## src/rtl/ws2812b_pkg.sv

```systemverilog
// Shared constants, state encoding and helpers for the WS2812B serial receiver.
package ws2812b_pkg;

  localparam int GRB_BITS             = 24;
  localparam int DEFAULT_BIT_THRESH   = 16;
  localparam int DEFAULT_GLITCH_MAX   = 3;
  localparam int DEFAULT_HIGH_MAX     = 40;
  localparam int DEFAULT_LATCH_CYCLES = 1350;

  typedef enum logic [1:0] {
    WAIT_LATCH = 2'd0,
    IDLE       = 2'd1,
    HIGH       = 2'd2,
    LOW        = 2'd3
  } rx_state_t;

  function automatic logic [15:0] sat_inc16(input logic [15:0] v);
    return (v == 16'hFFFF) ? v : v + 16'd1;
  endfunction

endpackage

```

## src/rtl/ws2812b_rx_if.sv

```systemverilog
// Decoded-pixel output bundle; master is the receiver, slave is the consumer.
interface ws2812b_rx_if;
  import ws2812b_pkg::*;

  logic [GRB_BITS-1:0] pixel_grb;
  logic                pixel_valid;
  logic [7:0]          pixel_idx;
  logic                frame_done;
  logic                err;

  modport master (output pixel_grb, pixel_valid, pixel_idx, frame_done, err);
  modport slave  (input  pixel_grb, pixel_valid, pixel_idx, frame_done, err);
endinterface

```

## src/rtl/ws2812b_din_sync.sv

```systemverilog
// Two-flop synchronizer for the serial line plus registered rise/fall detect.
module ws2812b_din_sync (
  input  logic sys_clk,
  input  logic sys_rst_n,
  input  logic din,
  output logic din_s,
  output logic rise,
  output logic fall
);
  logic meta_reg, sync_reg, dly_reg, rise_reg, fall_reg;

  always_ff @(posedge sys_clk or negedge sys_rst_n) begin
    if (!sys_rst_n) begin
      meta_reg <= 1'b0;
      sync_reg <= 1'b0;
      dly_reg  <= 1'b0;
      rise_reg <= 1'b0;
      fall_reg <= 1'b0;
    end else begin
      meta_reg <= din;
      sync_reg <= meta_reg;
      dly_reg  <= sync_reg;
      rise_reg <= sync_reg & ~dly_reg;
      fall_reg <= ~sync_reg & dly_reg;
    end
  end

  assign din_s = sync_reg;
  assign rise  = rise_reg;
  assign fall  = fall_reg;
endmodule

```

## src/rtl/ws2812b_rx.sv

```systemverilog
// WS2812B receiver: measures high-pulse widths, assembles 24-bit GRB pixels
// and reports frame latch and protocol errors.
module ws2812b_rx import ws2812b_pkg::*; #(
  parameter int BIT_THRESH   = DEFAULT_BIT_THRESH,
  parameter int GLITCH_MAX   = DEFAULT_GLITCH_MAX,
  parameter int HIGH_MAX     = DEFAULT_HIGH_MAX,
  parameter int LATCH_CYCLES = DEFAULT_LATCH_CYCLES
) (
  input  logic          sys_clk,
  input  logic          sys_rst_n,
  input  logic          din,
  ws2812b_rx_if.master  pix
);
  localparam logic [16:0] THRESH_W = 17'(BIT_THRESH);
  localparam logic [16:0] GLITCH_W = 17'(GLITCH_MAX);
  localparam logic [16:0] HIGH_W   = 17'(HIGH_MAX);
  localparam logic [15:0] LATCH_M1 = 16'(LATCH_CYCLES - 1);
  localparam logic [4:0]  LAST_BIT = 5'(GRB_BITS - 1);

  logic din_s, rise, fall;

  ws2812b_din_sync u_sync (
    .sys_clk   (sys_clk),
    .sys_rst_n (sys_rst_n),
    .din       (din),
    .din_s     (din_s),
    .rise      (rise),
    .fall      (fall)
  );

  rx_state_t            state_reg, state_next;
  logic [15:0]          cnt_reg, cnt_next;
  logic [4:0]           bit_cnt_reg, bit_cnt_next;
  logic [GRB_BITS-1:0]  shift_reg, shift_next;
  logic [GRB_BITS-1:0]  pixel_grb_reg, pixel_grb_next;
  logic [7:0]           pixel_idx_reg, pixel_idx_next;
  logic                 pixel_valid_reg, pixel_valid_next;
  logic                 frame_done_reg, frame_done_next;
  logic                 err_reg, err_next;

  // Width includes the current cycle, so a pulse of N synchronized samples
  // measures exactly N at its falling edge.
  logic [16:0] width_w;
  logic        too_long, latch_hit, bit_val;
  assign width_w   = {1'b0, cnt_reg} + 17'd1;
  assign too_long  = width_w > HIGH_W;
  assign latch_hit = cnt_reg == LATCH_M1;
  assign bit_val   = width_w >= THRESH_W;

  always_ff @(posedge sys_clk or negedge sys_rst_n) begin
    if (!sys_rst_n) begin
      state_reg       <= WAIT_LATCH;
      cnt_reg         <= '0;
      bit_cnt_reg     <= '0;
      shift_reg       <= '0;
      pixel_grb_reg   <= '0;
      pixel_idx_reg   <= '0;
      pixel_valid_reg <= 1'b0;
      frame_done_reg  <= 1'b0;
      err_reg         <= 1'b0;
    end else begin
      state_reg       <= state_next;
      cnt_reg         <= cnt_next;
      bit_cnt_reg     <= bit_cnt_next;
      shift_reg       <= shift_next;
      pixel_grb_reg   <= pixel_grb_next;
      pixel_idx_reg   <= pixel_idx_next;
      pixel_valid_reg <= pixel_valid_next;
      frame_done_reg  <= frame_done_next;
      err_reg         <= err_next;
    end
  end

  always_comb begin
    state_next = state_reg;
    unique case (state_reg)
      WAIT_LATCH: if (!din_s && latch_hit) state_next = IDLE;
      IDLE:       if (rise) state_next = HIGH;
      HIGH: begin
        if (too_long)  state_next = WAIT_LATCH;
        else if (fall) state_next = LOW;
      end
      LOW: begin
        if (rise)           state_next = HIGH;
        else if (latch_hit) state_next = IDLE;
      end
      default: state_next = WAIT_LATCH;
    endcase
  end

  always_comb begin
    cnt_next         = sat_inc16(cnt_reg);
    bit_cnt_next     = bit_cnt_reg;
    shift_next       = shift_reg;
    pixel_grb_next   = pixel_grb_reg;
    pixel_idx_next   = pixel_idx_reg;
    pixel_valid_next = 1'b0;
    frame_done_next  = 1'b0;
    err_next         = 1'b0;
    if (pixel_valid_reg && pixel_idx_reg != 8'hFF)
      pixel_idx_next = pixel_idx_reg + 8'd1;
    unique case (state_reg)
      WAIT_LATCH: begin
        bit_cnt_next = '0;
        shift_next   = '0;
        if (din_s) cnt_next = '0;
        // A completed resync starts a fresh frame even without a frame_done.
        if (!din_s && latch_hit) pixel_idx_next = '0;
      end
      IDLE: if (rise) cnt_next = '0;
      HIGH: begin
        if (too_long) begin
          err_next     = 1'b1;
          cnt_next     = '0;
          bit_cnt_next = '0;
          shift_next   = '0;
        end else if (fall) begin
          cnt_next = '0;
          if (width_w > GLITCH_W) begin
            shift_next = {shift_reg[GRB_BITS-2:0], bit_val};
            if (bit_cnt_reg == LAST_BIT) begin
              pixel_grb_next   = {shift_reg[GRB_BITS-2:0], bit_val};
              pixel_valid_next = 1'b1;
              bit_cnt_next     = '0;
            end else begin
              bit_cnt_next = bit_cnt_reg + 5'd1;
            end
          end
        end
      end
      LOW: begin
        if (rise) begin
          cnt_next = '0;
        end else if (latch_hit) begin
          frame_done_next = 1'b1;
          err_next        = bit_cnt_reg != 5'd0;
          pixel_idx_next  = '0;
          bit_cnt_next    = '0;
          shift_next      = '0;
        end
      end
      default: ;
    endcase
  end

  assign pix.pixel_grb   = pixel_grb_reg;
  assign pix.pixel_valid = pixel_valid_reg;
  assign pix.pixel_idx   = pixel_idx_reg;
  assign pix.frame_done  = frame_done_reg;
  assign pix.err         = err_reg;
endmodule

```

## src/flat_wrapper.sv

```systemverilog
// flat-port wrapper written by rule: the top's interface ports become plain ports
module ws2812b_rx_flat import ws2812b_pkg::*;
#(
  parameter int BIT_THRESH   = DEFAULT_BIT_THRESH,
  parameter int GLITCH_MAX   = DEFAULT_GLITCH_MAX,
  parameter int HIGH_MAX     = DEFAULT_HIGH_MAX,
  parameter int LATCH_CYCLES = DEFAULT_LATCH_CYCLES
)
  (sys_clk, sys_rst_n, din, pix_pixel_grb, pix_pixel_valid, pix_pixel_idx, pix_frame_done, pix_err);
  ws2812b_rx_if pix_i ();
  input  logic sys_clk;
  input  logic sys_rst_n;
  input  logic din;
  output wire logic [$bits(pix_i.pixel_grb)-1:0] pix_pixel_grb;
  output wire logic [$bits(pix_i.pixel_valid)-1:0] pix_pixel_valid;
  output wire logic [$bits(pix_i.pixel_idx)-1:0] pix_pixel_idx;
  output wire logic [$bits(pix_i.frame_done)-1:0] pix_frame_done;
  output wire logic [$bits(pix_i.err)-1:0] pix_err;
  assign pix_pixel_grb = pix_i.pixel_grb;
  assign pix_pixel_valid = pix_i.pixel_valid;
  assign pix_pixel_idx = pix_i.pixel_idx;
  assign pix_frame_done = pix_i.frame_done;
  assign pix_err = pix_i.err;
  ws2812b_rx #(.BIT_THRESH(BIT_THRESH), .GLITCH_MAX(GLITCH_MAX), .HIGH_MAX(HIGH_MAX), .LATCH_CYCLES(LATCH_CYCLES)) u_core (.sys_clk(sys_clk), .sys_rst_n(sys_rst_n), .din(din), .pix(pix_i));
endmodule
```

## config.mk

```make
export PLATFORM = ihp-sg13g2
export DESIGN_NAME = ws2812b_rx_flat
export DESIGN_NICKNAME = d
export VERILOG_FILES = /design/src/rtl/ws2812b_pkg.sv /design/src/rtl/ws2812b_rx_if.sv /design/src/rtl/ws2812b_din_sync.sv /design/src/rtl/ws2812b_rx.sv /design/src/flat_wrapper.sv
export SDC_FILE = /design/constraint.sdc
export NUM_CORES = 1
export LEC_CHECK = 0
export BUFFER_PORTS_ARGS = -buffer_cell sg13g2_buf_2
export CAP_MARGIN = 30
export CORE_UTILIZATION = 25
export DETAILED_ROUTE_END_ITERATION = 12
export PLACE_DENSITY = 0.38
export SYNTH_ARGS = -nofsm -noshare
export SYNTH_HDL_FRONTEND = slang
export SYNTH_SLANG_ARGS = --single-unit
```

## constraint.sdc

```tcl
create_clock -name sys_clk -period 1.4 [get_ports sys_clk]
set_input_delay 0.14 -clock sys_clk [delete_from_list [all_inputs] [get_ports sys_clk]]
set_output_delay 0.14 -clock sys_clk [all_outputs]
set_load 0.005 [all_outputs]
```

After elaboration in Yosys (flattened, before gate mapping)
Index checks and enable logic that the tools add are counted.
{"block": "op_classes", "n_addsub": 4, "bitwise_logic": 5, "reduce_logical": 10, "n_mux": 43, "n_lt_le_gt_ge": 3, "eq_ne": 14}
{"cell": "two-way mux 23 bit", "n": 5}
{"cell": "two-way mux 16 bit", "n": 5}
{"cell": "one-hot mux 23 bit (3 select lines)", "n": 1}
{"cell": "one-hot mux 16 bit (3 select lines)", "n": 1}
{"cell": "two-way mux 8 bit", "n": 4}
{"cell": "two-way mux 5 bit", "n": 6}
{"cell": "adder 16 x 1 -> 17 bit, second input constant", "n": 1}
{"cell": "greater-or-equal comparator 17 x 5 -> 1 bit, second input constant", "n": 1}
{"cell": "greater-than comparator 17 x 2 -> 1 bit, second input constant", "n": 1}
{"cell": "greater-than comparator 17 x 6 -> 1 bit, second input constant", "n": 1}
{"cell": "adder 16 x 1 -> 16 bit, second input constant", "n": 1}
{"cell": "equality test 16 x 11 -> 1 bit, second input constant", "n": 1}
{"cell": "equality test 16 bit, second input constant", "n": 1}
{"cell": "one-hot mux 8 bit (2 select lines)", "n": 1}
{"cell": "one-hot mux 5 bit (3 select lines)", "n": 1}
{"cell": "two-way mux 2 bit", "n": 6}
{"cell": "two-way mux 1 bit", "n": 11}
{"cell": "AND reduction 5 bit", "n": 2}
{"cell": "adder 8 x 1 -> 8 bit, second input constant", "n": 1}
{"cell": "!= test 8 bit, second input constant", "n": 1}
{"cell": "one-hot mux 2 bit (4 select lines)", "n": 1}
{"cell": "!= test 3 x 2 -> 1 bit, second input constant", "n": 2}
{"cell": "adder 5 x 1 -> 5 bit, second input constant", "n": 1}
{"cell": "equality test 5 bit, second input constant", "n": 1}
{"cell": "other kinds (15)", "n": 22}
{"block": "word_totals", "inputBits": 3, "regBits": 86, "elab_cells": 93}

Longest topological paths before layout
Gate-level depths: netlist of the first run.
{"block": "logic_depth", "word_depth": 6, "ltp_mapped": 7, "depth_no_buf": 5}

Modules after synthesis
Synthesis of the first run repeated with hierarchy kept, for this count alone.
{"block": "hier_totals", "hier_cells": 373, "hier_area_um2": 7241.2}
{"module": "ws2812b_rx", "cells_per_inst": 366, "instances": 1, "area_each_um2": 6978.1, "seq_area_each_um2": 3968.1}
{"module": "ws2812b_din_sync", "cells_per_inst": 7, "instances": 1, "area_each_um2": 263.1, "seq_area_each_um2": 244.9}

Worst setup path before layout of the first run
Ideal clock, no wire load.
{"block": "synth_timing", "kind": "reg-to-reg", "startpoint": "register u_core.cnt_reg[13]", "endpoint": "register u_core.pixel_grb_reg[10], in the netlist u_core.pix.pixel_grb[10]", "arrival_ns": 1.343, "stages_incl_launch_ff": 7, "slack_ns": -0.065, "cell_sequence": "dfrbpq_1 -> nor4_2 -> nand4_1 -> buf_4 -> nor4_2 -> buf_8 -> mux2_1"}
{"block": "synth_between", "elab_chain_len": 4, "elab_cells_between_ends": 5, "cone_classes": "add/sub (1); order compare (2); bitwise (1); reduce/logical (1)"}
{"item": "start: declaration", "line_no": "ws2812b_rx.sv:32", "rtl": "logic [15:0] cnt_reg, cnt_next;"}
{"item": "start signal: assignment", "line_no": "ws2812b_rx.sv:63", "rtl": "cnt_reg <= cnt_next;"}
{"item": "adder 16 x 1 -> 17 bit *", "line_no": "ws2812b_rx.sv:45", "rtl": "assign width_w = {1'b0, cnt_reg} + 17'd1;"}
{"item": "greater-than comparator 17 x 6 -> 1 bit", "line_no": "ws2812b_rx.sv:46", "rtl": "assign too_long = width_w > HIGH_W;"}
{"item": "NOT 1 bit (no line)"}
{"item": "AND reduction 5 bit (no line) *"}
{"item": "end signal: assignment", "line_no": "ws2812b_rx.sv:66", "rtl": "pixel_grb_reg <= pixel_grb_next;"}
{"item": "end: declaration", "line_no": "ws2812b_rx.sv:35", "rtl": "logic [GRB_BITS-1:0] pixel_grb_reg, pixel_grb_next;"}
Every way passes the cells marked *; elsewhere a longest branch is shown, timed or not.
A chain may end at the register's enable or synchronous reset.

Worst setup path after layout of the first run
{"block": "layout_timing", "startpoint": "register u_core.cnt_reg[11]", "endpoint": "register u_core.pixel_grb_reg[3], in the netlist u_core.pix.pixel_grb[3]"}
The elaborated chain is that of the path after synthesis.

==> metrics.md, run 1 <==
| Metric | Value |
|---|---|
| Status | complete, but fails checks |
| Failing checks | fanout limit |
| Dpl hpwl | 9.164 mm |
| Multi-input logic area | approximately 0.0024 mm² |
| TritonCTS clock tree | built |
| WL Metal2 | 6.417 mm |
| Number of synthesis warnings | 1 |
| Non-Filler Instances | 472 |
| Final ANT Viol Nets | 0 |
| Post-DR vias/cell | 5.996 |
| Area growth syn-to-layout | 23.66% |
| Core ar. | 0.02699 mm² |
| Commonest non-fill, non-tap cell in the layout | dfrbpq_1 |
| Vias | 2830 |
| GRT Total Usage | 4.324% |
| Avg WL per Cell | between 20 and 30 µm |
| Pre-Repair DR Iteration Count | 4 |
| Hold WC Path Type | primary input to asynchronous set/reset pin |
| Syn avg cell area | 19.29 µm² |
| Max Freq | 742.2 MHz |
| Max Cap Violations | 0 |
| Num CTS Buffers | 17 |
| Layout cell share with drive strength beyond 1 | around 18% |
| Gpl congestion | around 0.46 |
| Htree depth | 4 |
| #FFs+latches synth | 86 |
| Clk root buf | buf_8 |
| Clock Latency Late Sink | 0.30 ns |
| N_taps | 0 |
| Most frequent cells in the layout | 83 x dfrbpq_1, 42 x nand2_1, 42 x buf_2, 42 x buf_1, 41 x inv_1 |
| Synthesized cell area | 0.006924 mm² |
| Max Slew Vio Count | 0 |
| Clk_skew | 0.004953 ns |
| Setup violations, final | 0 |
| Rows | 43 |
| Worst-path clk slew | about 0.03 ns |
| Fin crit period | 1.347 ns |
| FF+latch area | ~0.0042 mm² |
| Crit start category | flip-flop |
| Fin crit share | 96.25% |
| Antenna violations before repair | 0 |
| Chip Width | around 200 µm |
| Initial core utilization | 25.65% |
| Worst Path Class, Setup | flip-flop to flip-flop |
| Rel. slew slack | around 90% |
| Worst Path Required | ~1.6 ns |
| Diodes inserted | 0 |
| Pwr/cell area | 692.9 mW/mm² |
| Nets@finish | 467 |
| Metal4 Wirelength | 63 µm |
| Arr. time, crit path | 1.52 ns |
| Synth cell types | 31 |
| Top Ports | 38 |
| Syn Nets | 362 |
| RSZ-0062 raised after global routing | yes |
| Vias in the first global route | 3002 |
| Global-route wire length before repair | 19.58 mm |
| Metal3 wire length | 5.872 mm |
| Port Buffers | 37 |
| Critical Path End Type | flip-flop |
| Die area | 0.04057 mm² |
| Max-fanout violation count | 1 |
| FILL cells | between 1500 and 2000 |
| Cell leakage power | 1202 nW |
| # DRC | 0 |
| Grt total ovfl | 0 |
| 1st-iter DRT viols | 113 |
| Pin count of the biggest net entering global routing | 17 |
| Worst vdd ir | 0.007554 V |
| Worst slew pin tran | between 0.2 and 0.3 ns |
| Largest register FFs | 24 |
| Worst reg2reg path depth | 7 |
| CP max FO | 6 |
| CTS Buffer Depth | 2 |
| Synth Instances | around 360 |
| Sequential fraction of the synthesis area | 60.85% |
| Total Wirelength | 12.35 mm |
| DIE HEIGHT | 201.4 µm |
| Final Hold Vio Count | 0 |
| Total instance count after detailed placement | about 440 |
| Utilization after layout | 31.72% |
| Sink Count | 86 |
-- cell usage after synthesis (all sizes together) --
library cell / n / share of area, %
a22oi: 1 / 0.16
nor2: 23 / 2.4
nand2: 42 / 4.4
and2: 2 / 0.26
and4: 3 / 0.63
buf: 10 / 1.7
nor4: 10 / 2.2
xor2: 7 / 1.5
and3: 1 / 0.18
inv: 31 / 2.4
mux2: 24 / 6.4
nand3b: 2 / 0.37
or4: 2 / 0.45
dfrbpq: 86 / 61
o21ai: 30 / 3.9
nand2b: 5 / 0.66
nor3: 12 / 1.7
a21o: 4 / 0.73
a21oi: 26 / 3.4
nor2b: 6 / 0.79
or2: 3 / 0.39
nand3: 15 / 2.0
xnor2: 7 / 1.5
nand4: 7 / 1.1
-- cell type report --
class / instances / area share [%]
flip-flops and latches: 86 / 49.27
inverters: 31 / 1.971
multi-input cells: 232 / 28.52
clock inverters: 10 / 0.6357
repair buffers: 96 / 10.85
clock buffers: 17 / 8.752
-- per-stage QoR --
step | total power (W) | setup TNS [ns] | worst slack [ns] | hold slack, ns | cell area [µm²]
floorplan | 0.003397 | 0 | 0.003771 | 0.1722 | 6927
global placement | 0.003453 | 0 | 0.01598 | 0.1849 | 7639
detailed placement | 0.003453 | 0 | 0.01669 | 0.1861 | 7639
CTS | 0.005995 | 0 | 0.009538 | 0.1249 | 8459
global route | 0.006100 | -0.1686 | -0.03563 | 0.1167 | 8562
finish | 0.005933 | 0 | 0.05256 | 0.1203 | 8562
-- cell families after synthesis --
logic type,synth area share (%)
buf+inv,4.088
mux,6.420
simple gates,17.48
flops,60.85
xor+xnor,2.935
compound gates,8.228
-- path summary, 6_finish.rpt --
check,from,to,slack (ns)
setup / recovery,u_core.cnt_reg[11],u_core.pix.pixel_grb[3],0.05
hold / removal,sys_rst_n,u_core.shift_reg[2],0.12
setup reg to reg,u_core.cnt_reg[11],u_core.pix.pixel_grb[3],0.05
hold reg to reg,u_core.u_sync.meta_reg,u_core.u_sync.din_s,0.19
max in group asynchronous,sys_rst_n,u_core.cnt_reg[10],0.86
min in group sys_clk,u_core.u_sync.meta_reg,u_core.u_sync.din_s,0.19
-- routing by layer --
metal / GRT usage [%] / part of all wire, % / up-vias
Metal1: - / - / 1514
Metal2: 10.03 / 52 / 1296
Metal3: 7.494 / 48 / 20
Metal4: 0 / 0.51 / 0
Metal5: 0 / 0 / -
-- worst max-delay path, cell delays in order (launching register included) --
cell and delay (ns):
dfrbpq_2 0.18, nor4_2 0.19, nand4_1 0.13, buf_4 0.12
nor4_2 0.16, buf_4 0.18, buf_1 0.09, mux2_2 0.17
-- where the power goes --
part,internal (W),total [W],switching [W]
clock network,0.00173,0.00251,0.000779
registers,0.00334,0.00334,0.00000830
logic,0.0000240,0.0000783,0.0000543
total,0.00509,0.00593,0.000842
-- timing repair --
item                                    in CTS  in global routing
hold buffers                                 1                  0
setup buffers                                0                  7
endpoints found under the setup margin       0                 42
hold endpoints to repair                     1                  0
gates resized for setup                      0                  8
Note: power is estimated with default switching activity, not from simulation.
==> inputs of run 2 (changes only) <==
--- a/config.mk
+++ b/config.mk
@@ -9,7 +9,8 @@
 export CAP_MARGIN = 30
 export CORE_UTILIZATION = 25
 export DETAILED_ROUTE_END_ITERATION = 12
-export PLACE_DENSITY = 0.38
+export GPL_TIMING_DRIVEN = 1
+export PLACE_DENSITY = 0.42
 export SYNTH_ARGS = -nofsm -noshare
 export SYNTH_HDL_FRONTEND = slang
 export SYNTH_SLANG_ARGS = --single-unit
==> run 2 against run 1 <==
The flow still finishes with violations (fanout limit). First-iteration DRC count grew 4.4%. Sequential power about the same. Flip-flop and latch count did not move. Sequential share of layout area fell by 0.052 points. Global-route usage down 0.056 points. Fmax up 6.2%. Final cell count is the same. Total power increased by 1.1%. Clock-buffer cell count is 5 higher. Highest routed layer is now Metal5.
==> metrics.md, run 2 (synthesized netlist as in run 1, its figures left out) <==
| Metric | Value |
|---|---|
| Status | complete, but fails checks |
| Failing checks | fanout limit |
| Critical Path End Type | flip-flop |
| Fin crit share | 90.62% (-5.6 points) |
| Final ANT Viol Nets | 0 (unchanged) |
| DIE HEIGHT | 201.4 µm (unchanged) |
| Delay-heaviest family, CP | simple AND/OR/NAND/NOR gates |
| Avg WL per Cell | 25.69 µm (-1.9%) |
| CP most frequent cell | nor4_2 |
| Crit start category | flip-flop |
| Dpl hpwl | 8.870 mm (-3.2%) |
| Worst slew pin tran | 0.3327 ns (+0.04368 ns) |
| Top Ports | 38 (unchanged) |
| Largest register FFs | 24 (unchanged) |
| Sink Count | 86 (unchanged) |
| Max Slew Vio Count | 0 (unchanged) |
| Max Freq | 788.3 MHz (+6.2%) |
| Post-DP Area | 0.007653 mm² (+0.19%) |
| Critical path buffers and inverters | 3 (unchanged) |
| Nets@finish | 462 (-1.1%) |
| TritonCTS clock tree | built |
| N_taps | 0 (unchanged) |
| Layout cell share with drive strength beyond 1 | 18.64% (+0.42 points) |
| Num CTS Buffers | 17 (unchanged) |
| Commonest non-fill, non-tap cell in the layout | dfrbpq_1 |
| Total Wirelength | 12.12 mm (-1.9%) |
| Final Hold Vio Count | 0 (unchanged) |
| Clk root buf | buf_8 |
| Worst-path clk slew | 0.03 ns (about the same) |
| Max Cap Violations | 0 (unchanged) |
| Rel. slew slack | 86.73% (-1.7 points) |
| Arr. time, crit path | 1.43 ns (-0.09 ns) |
| Fin area | 0.008568 mm² (about the same) |
| Fin crit period | 1.269 ns (-0.07881 ns) |
| Die area | 0.04057 mm² (unchanged) |
| Diodes inserted | 0 (unchanged) |
| Setup violations, final | 0 (unchanged) |
| Most frequent cells in the layout | 84 x dfrbpq_1, 42 x nand2_1, 42 x buf_2, 41 x inv_1, 40 x buf_1 |
| CP max FO | 8 (+2) |
| Pre-Repair DR Iteration Count | 4 (unchanged) |
| 1st-iter DRT viols | 118 (+4.4%) |
| Cell leakage power | 1201 nW (-0.11%) |
| Rows | 43 (unchanged) |
| Worst Path Required | 1.56 ns (-0.02 ns) |
| Port Buffers | 37 (unchanged) |
| CTS Buffer Depth | 2 (unchanged) |
| Htree depth | 4 (unchanged) |
| Antenna violations before repair | 0 (unchanged) |
| Worst path cell trace | nor4_2, nand4_1, buf_2, nor4_2, buf_8, buf_4, nand2_1, o21ai_1 |
| Clock Latency Late Sink | 0.30 ns (about the same) |
| Core ar. | 0.02699 mm² (unchanged) |
| # DRC | 0 (unchanged) |
| Initial core utilization | 25.65% (unchanged) |
| Vias in the first global route | 3002 (unchanged) |
| CP peak stage delay | 0.20 ns (about the same) |
| Hold WC Path Type | primary input to asynchronous set/reset pin |
| Chip Width | 201.4 µm (unchanged) |
| Global-route wire length before repair | 19.48 mm (-0.52%) |
| Worst Path Class, Setup | flip-flop to flip-flop |
| Pwr/cell area | 700.3 mW/mm² (+1.1%) |
| CP max-delay cell | dfrbpq_2 |
| Power Total | 0.006000 W (+1.1%) |
| Pin count of the biggest net entering global routing | 17 (unchanged) |
| Worst vdd ir | 0.01026 V (+36%) |
| Max-fanout violation count | 1 (unchanged) |
| GRT Total Usage | 4.268% (-0.056 points) |
| Gpl congestion | 0.4600 (-0.11%) |
| Vias | 2787 (-1.5%) |
| Post-DR vias/cell | 5.905 (-1.5%) |
| Grt total ovfl | 0 (unchanged) |
| Clk_skew | 0.004118 ns (-0.0008348 ns) |
| Area growth syn-to-layout | 23.74% (about the same) |
| Final TNS setup | 0 ns (unchanged) |
[run 2: what timing repair did]
action | 4_1_cts | 5_1_grt
endpoints found under the setup margin | 0 | 39
gates resized for setup | 0 | 6
hold buffers | 1 | 0
setup buffers | 0 | 3
hold endpoints to repair | 1 | 0
[run 2: routing by layer]
metal	up-vias	global-route usage (%)	wire length, µm
Metal1	1508	-	-
Metal2	1253	9.905	6282
Metal3	22	7.390	5746
Metal4	4	0	74
Metal5	-	0	22
[run 2: path summary, 6_finish.rpt]
check                                        from                       to  slack (ns)  depth (start not counted)
min                                     sys_rst_n        u_core.cnt_reg[7]        0.12                          1
min in group sys_clk       u_core.u_sync.meta_reg      u_core.u_sync.din_s        0.19                          0
max in group asynchronous               sys_rst_n  u_core.pix.pixel_grb[7]        0.84                          3
min reg2reg                u_core.u_sync.meta_reg      u_core.u_sync.din_s        0.19                          0
max reg2reg                    u_core.cnt_reg[11]      u_core.shift_reg[9]        0.13                          8
max                            u_core.cnt_reg[11]      u_core.shift_reg[9]        0.13                          8
[run 2: cell type report]
class,count,area [µm²]
Fill cell,1758,18430
Sequential cell,86,4217
Multi-Input combinational cell,232,2448
Timing Repair Buffer,91,894.5
Clock buffer,22,785.6
Inverter,31,168.7
Clock inverter,10,54.43
[run 2: stage by stage]
stage / std cells / setup slack, ns / hold slack [ns] / util [%]
6_report: 472 / 0.1314 / 0.1202 / 31.74
5_1_grt: 472 / -0.003592 / 0.1362 / 31.74
4_1_cts: 469 / 0.01738 / 0.1270 / 31.52
3_5_place_dp: 436 / 0.02567 / 0.1889 / 28.35
3_3_place_gp: 436 / 0.01761 / 0.1856 / 28.35
2_1_floorplan: 359 / 0.003771 / 0.1722 / -
[run 2: worst register-to-register path, stage by stage (launching register included)]
cell      delay [ns]
dfrbpq_2        0.20
nor4_2          0.16
nand4_1         0.11
buf_2           0.13
nor4_2          0.19
buf_8           0.13
buf_4           0.11
nand2_1         0.06
o21ai_1         0.05
[run 2: power by group]
part / switching (W) / internal [W] / total [W]
Sequential: 0.00000838 / 0.00334 / 0.00334
Clock: 0.000805 / 0.00177 / 0.00258
Combinational: 0.0000545 / 0.0000252 / 0.0000797
Total: 0.000868 / 0.00513 / 0.00600
==> inputs of run 3 (changes only) <==
--- a/config.mk
+++ b/config.mk
@@ -13,4 +13,5 @@
 export PLACE_DENSITY = 0.42
 export SYNTH_ARGS = -nofsm -noshare
 export SYNTH_HDL_FRONTEND = slang
+export SYNTH_HIERARCHICAL = 1
 export SYNTH_SLANG_ARGS = --single-unit
==> run 3 against run 2 <==
The run ends with fanout limit, setup timing unresolved. Non-clock buffer count rose by 68. Clock power about the same. Synthesized cell count rose by 3.9%. Synthesized area up 4.6%. Total power is 0.17% higher. Register-to-register slack worse by 0.21 ns. Hold slack got worse by 0.016 ns. Clock-buffer cell count unchanged. Die area grew 3.8%. Wire length grew 12%. Cell area rose by 12%. Critical endpoint is now u_core/bit_cnt_reg[0]. Largest power group unchanged. Highest routed layer is now Metal4.
==> metrics.md, run 3 <==
| Metric | Value |
|---|---|
| Syn avg cell area | 19.41 µm² (+0.66%) |
| Die area | 0.04210 mm² (+3.8%) |
| Sequential fraction of the synthesis area | 58.18% (-2.7 points) |
| Post-DR vias/cell | 5.704 (-3.4%) |
| Share of the synthesized area in the top cell type | 58.18% (-2.7 points) |
| Vias in the first global route | 3341 (+11%) |
| Avg WL per Cell | 25.04 µm (-2.5%) |
| Area growth syn-to-layout | 32.67% |
| Largest register FFs | 24 (unchanged) |
| Metal3 wire length | 6.196 mm (+7.8%) |
| Setup violations, final | 46 (+46) |
| Port Buffers | 37 (unchanged) |
| Most frequent cell after synthesis | dfrbpq_1 |
| Power Total | 0.006010 W (+0.17%) |
| Final TNS setup | -1.242 ns (-1.242 ns) |
| Most frequent cells after synthesis | 86 x dfrbpq_1, 42 x a21oi_1, 33 x inv_1, 27 x a21o_1, 25 x mux2_1 |
| Most frequent cells in the layout | 87 x buf_1, 78 x dfrbpq_1, 55 x buf_2, 43 x inv_1, 36 x a21oi_1 |
| Worst reg2reg path depth | 9 (+1) |
| Commonest non-fill, non-tap cell in the layout | buf_1 |
| N_taps | 0 (unchanged) |
| CP max FO | 4 (-4) |
| RR Startpoint | u_core/cnt_reg[9] |
| Syn Nets | 376 (+3.9%) |
| Slack of the critical path | -0.07445 ns (-0.2058 ns) |
| Final Hold Vio Count | 0 (unchanged) |
| Vias | 3103 (+11%) |
| Antenna violations before repair | 0 (unchanged) |
| Critical Path End Type | flip-flop |
| Nets@finish | 534 (+16%) |
| Worst Path Required | 1.58 ns (+0.02 ns) |
| Clk_skew | 0.01178 ns (+0.007663 ns) |
| Pwr/cell area | 625.6 mW/mm² (-11%) |
| Max-fanout violation count | 1 (unchanged) |
| Synth cell types | 31 (unchanged) |
| WL Metal2 | 7.326 mm (+17%) |
| Arr. time, crit path | 1.65 ns (+0.22 ns) |
| Hold WC Path Type | primary input to asynchronous set/reset pin |
| Failing checks | fanout limit, setup timing |
| Initial core utilization | 25.62% (-0.026 points) |
| Pin count of the biggest net entering global routing | 17 (unchanged) |
| Final ANT Viol Nets | 0 (unchanged) |
| Chip Width | 205.2 µm (+1.9%) |
| DIE HEIGHT | 205.2 µm (+1.9%) |
| Worst Path Class, Setup | flip-flop to flip-flop |
| # DRC | 0 (unchanged) |
| Dpl hpwl | 9.893 mm (+12%) |
| Synthesized cell area | 0.007241 mm² (+4.6%) |
| Rel. slew slack | 88.83% (+2.1 points) |
| Core ar. | 0.02826 mm² (+4.7%) |
| Fin crit period | 1.474 ns (+0.2058 ns) |
| Delay-heaviest family, CP | simple AND/OR/NAND/NOR gates |
| Gpl congestion | 0.4571 (-0.63%) |
| Num CTS Buffers | 17 (unchanged) |
| Non-Filler Instances | 544 (+15%) |
| Fin crit share | 105.3% (+15 points) |
| Pre-Repair DR Iteration Count | 4 (unchanged) |
| Cell leakage power | 1224 nW (+2.0%) |
| Main synth FF type | dfrbpq_1 |
| CP peak stage delay | 0.22 ns (+0.02 ns) |
| Htree depth | 4 (unchanged) |
| GRT Total Usage | 4.484% (+0.22 points) |
| Total instance count after detailed placement | 483 (+11%) |
| Yosys top cell by area | dfrbpq_1 |
| #FFs+latches synth | 86 (unchanged) |
| Crit start category | flip-flop |
| Number of synthesis warnings | 5 (+4) |
| Critical path buffers and inverters | 3 (unchanged) |
| Max Freq | 678.2 MHz (-14%) |
| Highest Signal Layer | Metal4 |
| Sink Count | 86 (unchanged) |
| Clk root buf | buf_8 |
| Top Ports | 38 (unchanged) |
| Worst slew pin tran | 0.2801 ns (-0.05256 ns) |
| Status | complete, but fails checks |
| Ranking of synthesized cells by area | dfrbpq_1 58%, mux2_1 6.3%, a21oi_1 5.3% |
| Worst vdd ir | 0.01054 V (+2.8%) |
| Total Wirelength | 13.62 mm (+12%) |
| Max Cap Violations | 0 (unchanged) |
| TritonCTS clock tree | built |
| Reg-to-reg setup timing slack | -0.07 ns (-0.21 ns) |
| Rows | 44 (+2.3%) |
| CP most frequent cell | buf_1 |
| DP Worst Slack | -0.08064 ns (-0.1063 ns) |
| Synth Instances | 373 (+3.9%) |
| Worst path cell trace | or4_1, buf_1, nor3_1, nand3_1, a22oi_1, and3_2, buf_2, buf_1, mux2_1 |
| CTS Buffer Depth | 2 (unchanged) |
| Grt total ovfl | 0 (unchanged) |
| Diodes inserted | 0 (unchanged) |
| CP max-delay cell | or4_1 |
| Worst-path clk slew | 0.03 ns (about the same) |
| Max Slew Vio Count | 0 (unchanged) |
| 1st-iter DRT viols | 115 (-2.5%) |
| RSZ-0062 raised after global routing | yes |
| Clock Latency Late Sink | 0.30 ns (about the same) |
| R2R Path End | u_core/bit_cnt_reg[0] |
| Worst hold slack | 0.1047 ns (-0.01559 ns) |
| Layout cell share with drive strength beyond 1 | 22.24% (+3.6 points) |
| Metal4 Wirelength | 100 µm (+35%) |
| Global-route wire length before repair | 21.44 mm (+10%) |
run 3: timing repair:
action                                  4_1_cts  5_1_grt
setup buffers                                 7       22
pin swaps                                     6       16
hold endpoints to repair                      1        0
resized for setup                            17       40
hold buffers                                  1        0
endpoints found under the setup margin       47       64
run 3: power by group:
group / internal (W) / switching (W)
sequential: 0.00334 / 0.00000504
combinational: 0.0000270 / 0.0000552
clock: 0.00177 / 0.000812
total: 0.00514 / 0.000873
run 3: cell type report:
cell class | count | area (µm²)
fillers | 1844 | 18650
flip-flops and latches | 86 | 4228
multi-input cells | 234 | 2660
repair buffers | 159 | 1700
clock buffers | 22 | 785.6
inverters | 33 | 179.6
clock inverters | 10 | 54.43
run 3: cells by family (layout without fill, tap and decap cells):
| group | Yosys count | count (layout) | synth area share, % |
|---|---|---|---|
| AO/OA/AOI/OAI | 82 | 82 | 11.95 |
| XOR/XNOR | 15 | 15 | 3.007 |
| buffers and inverters | 53 | 224 | 6.289 |
| flip-flops | 86 | 86 | 58.18 |
| multiplexers | 25 | 25 | 6.264 |
| AND/OR/NAND/NOR | 112 | 112 | 14.31 |
run 3: metrics by stage:
stage                     util [%]  area, µm²
after global placement       28.80       8139
after detailed placement     28.80       8139
final                        33.99       9607
after CTS                    32.40       9157
after global routing         33.99       9607
after floorplan                  -       7249
run 3: routing by layer:
metal   global-route usage, %  vias up
Metal4                      0        0
Metal1                      -     1693
Metal2                  10.80     1386
Metal3                  7.462       24
Metal5                      0        -
run 3: how the worst max path moves through the flow:
stage	depth (start not counted)	startpoint	to	slack, ns
floorplan	11	u_core/cnt_reg[1]	u_core/shift_reg[10]	-0.04
global placement	8	u_core/cnt_reg[3]	u_core/shift_reg[3]	-0.07
detailed placement	8	u_core/cnt_reg[12]	u_core/pix.pixel_grb[22]	-0.08
CTS	8	u_core/cnt_reg[12]	u_core/pix.pixel_grb[14]	-0.005
global route	9	u_core/cnt_reg[0]	u_core/bit_cnt_reg[0]	-0.17
finish	9	u_core/cnt_reg[9]	u_core/bit_cnt_reg[0]	-0.07
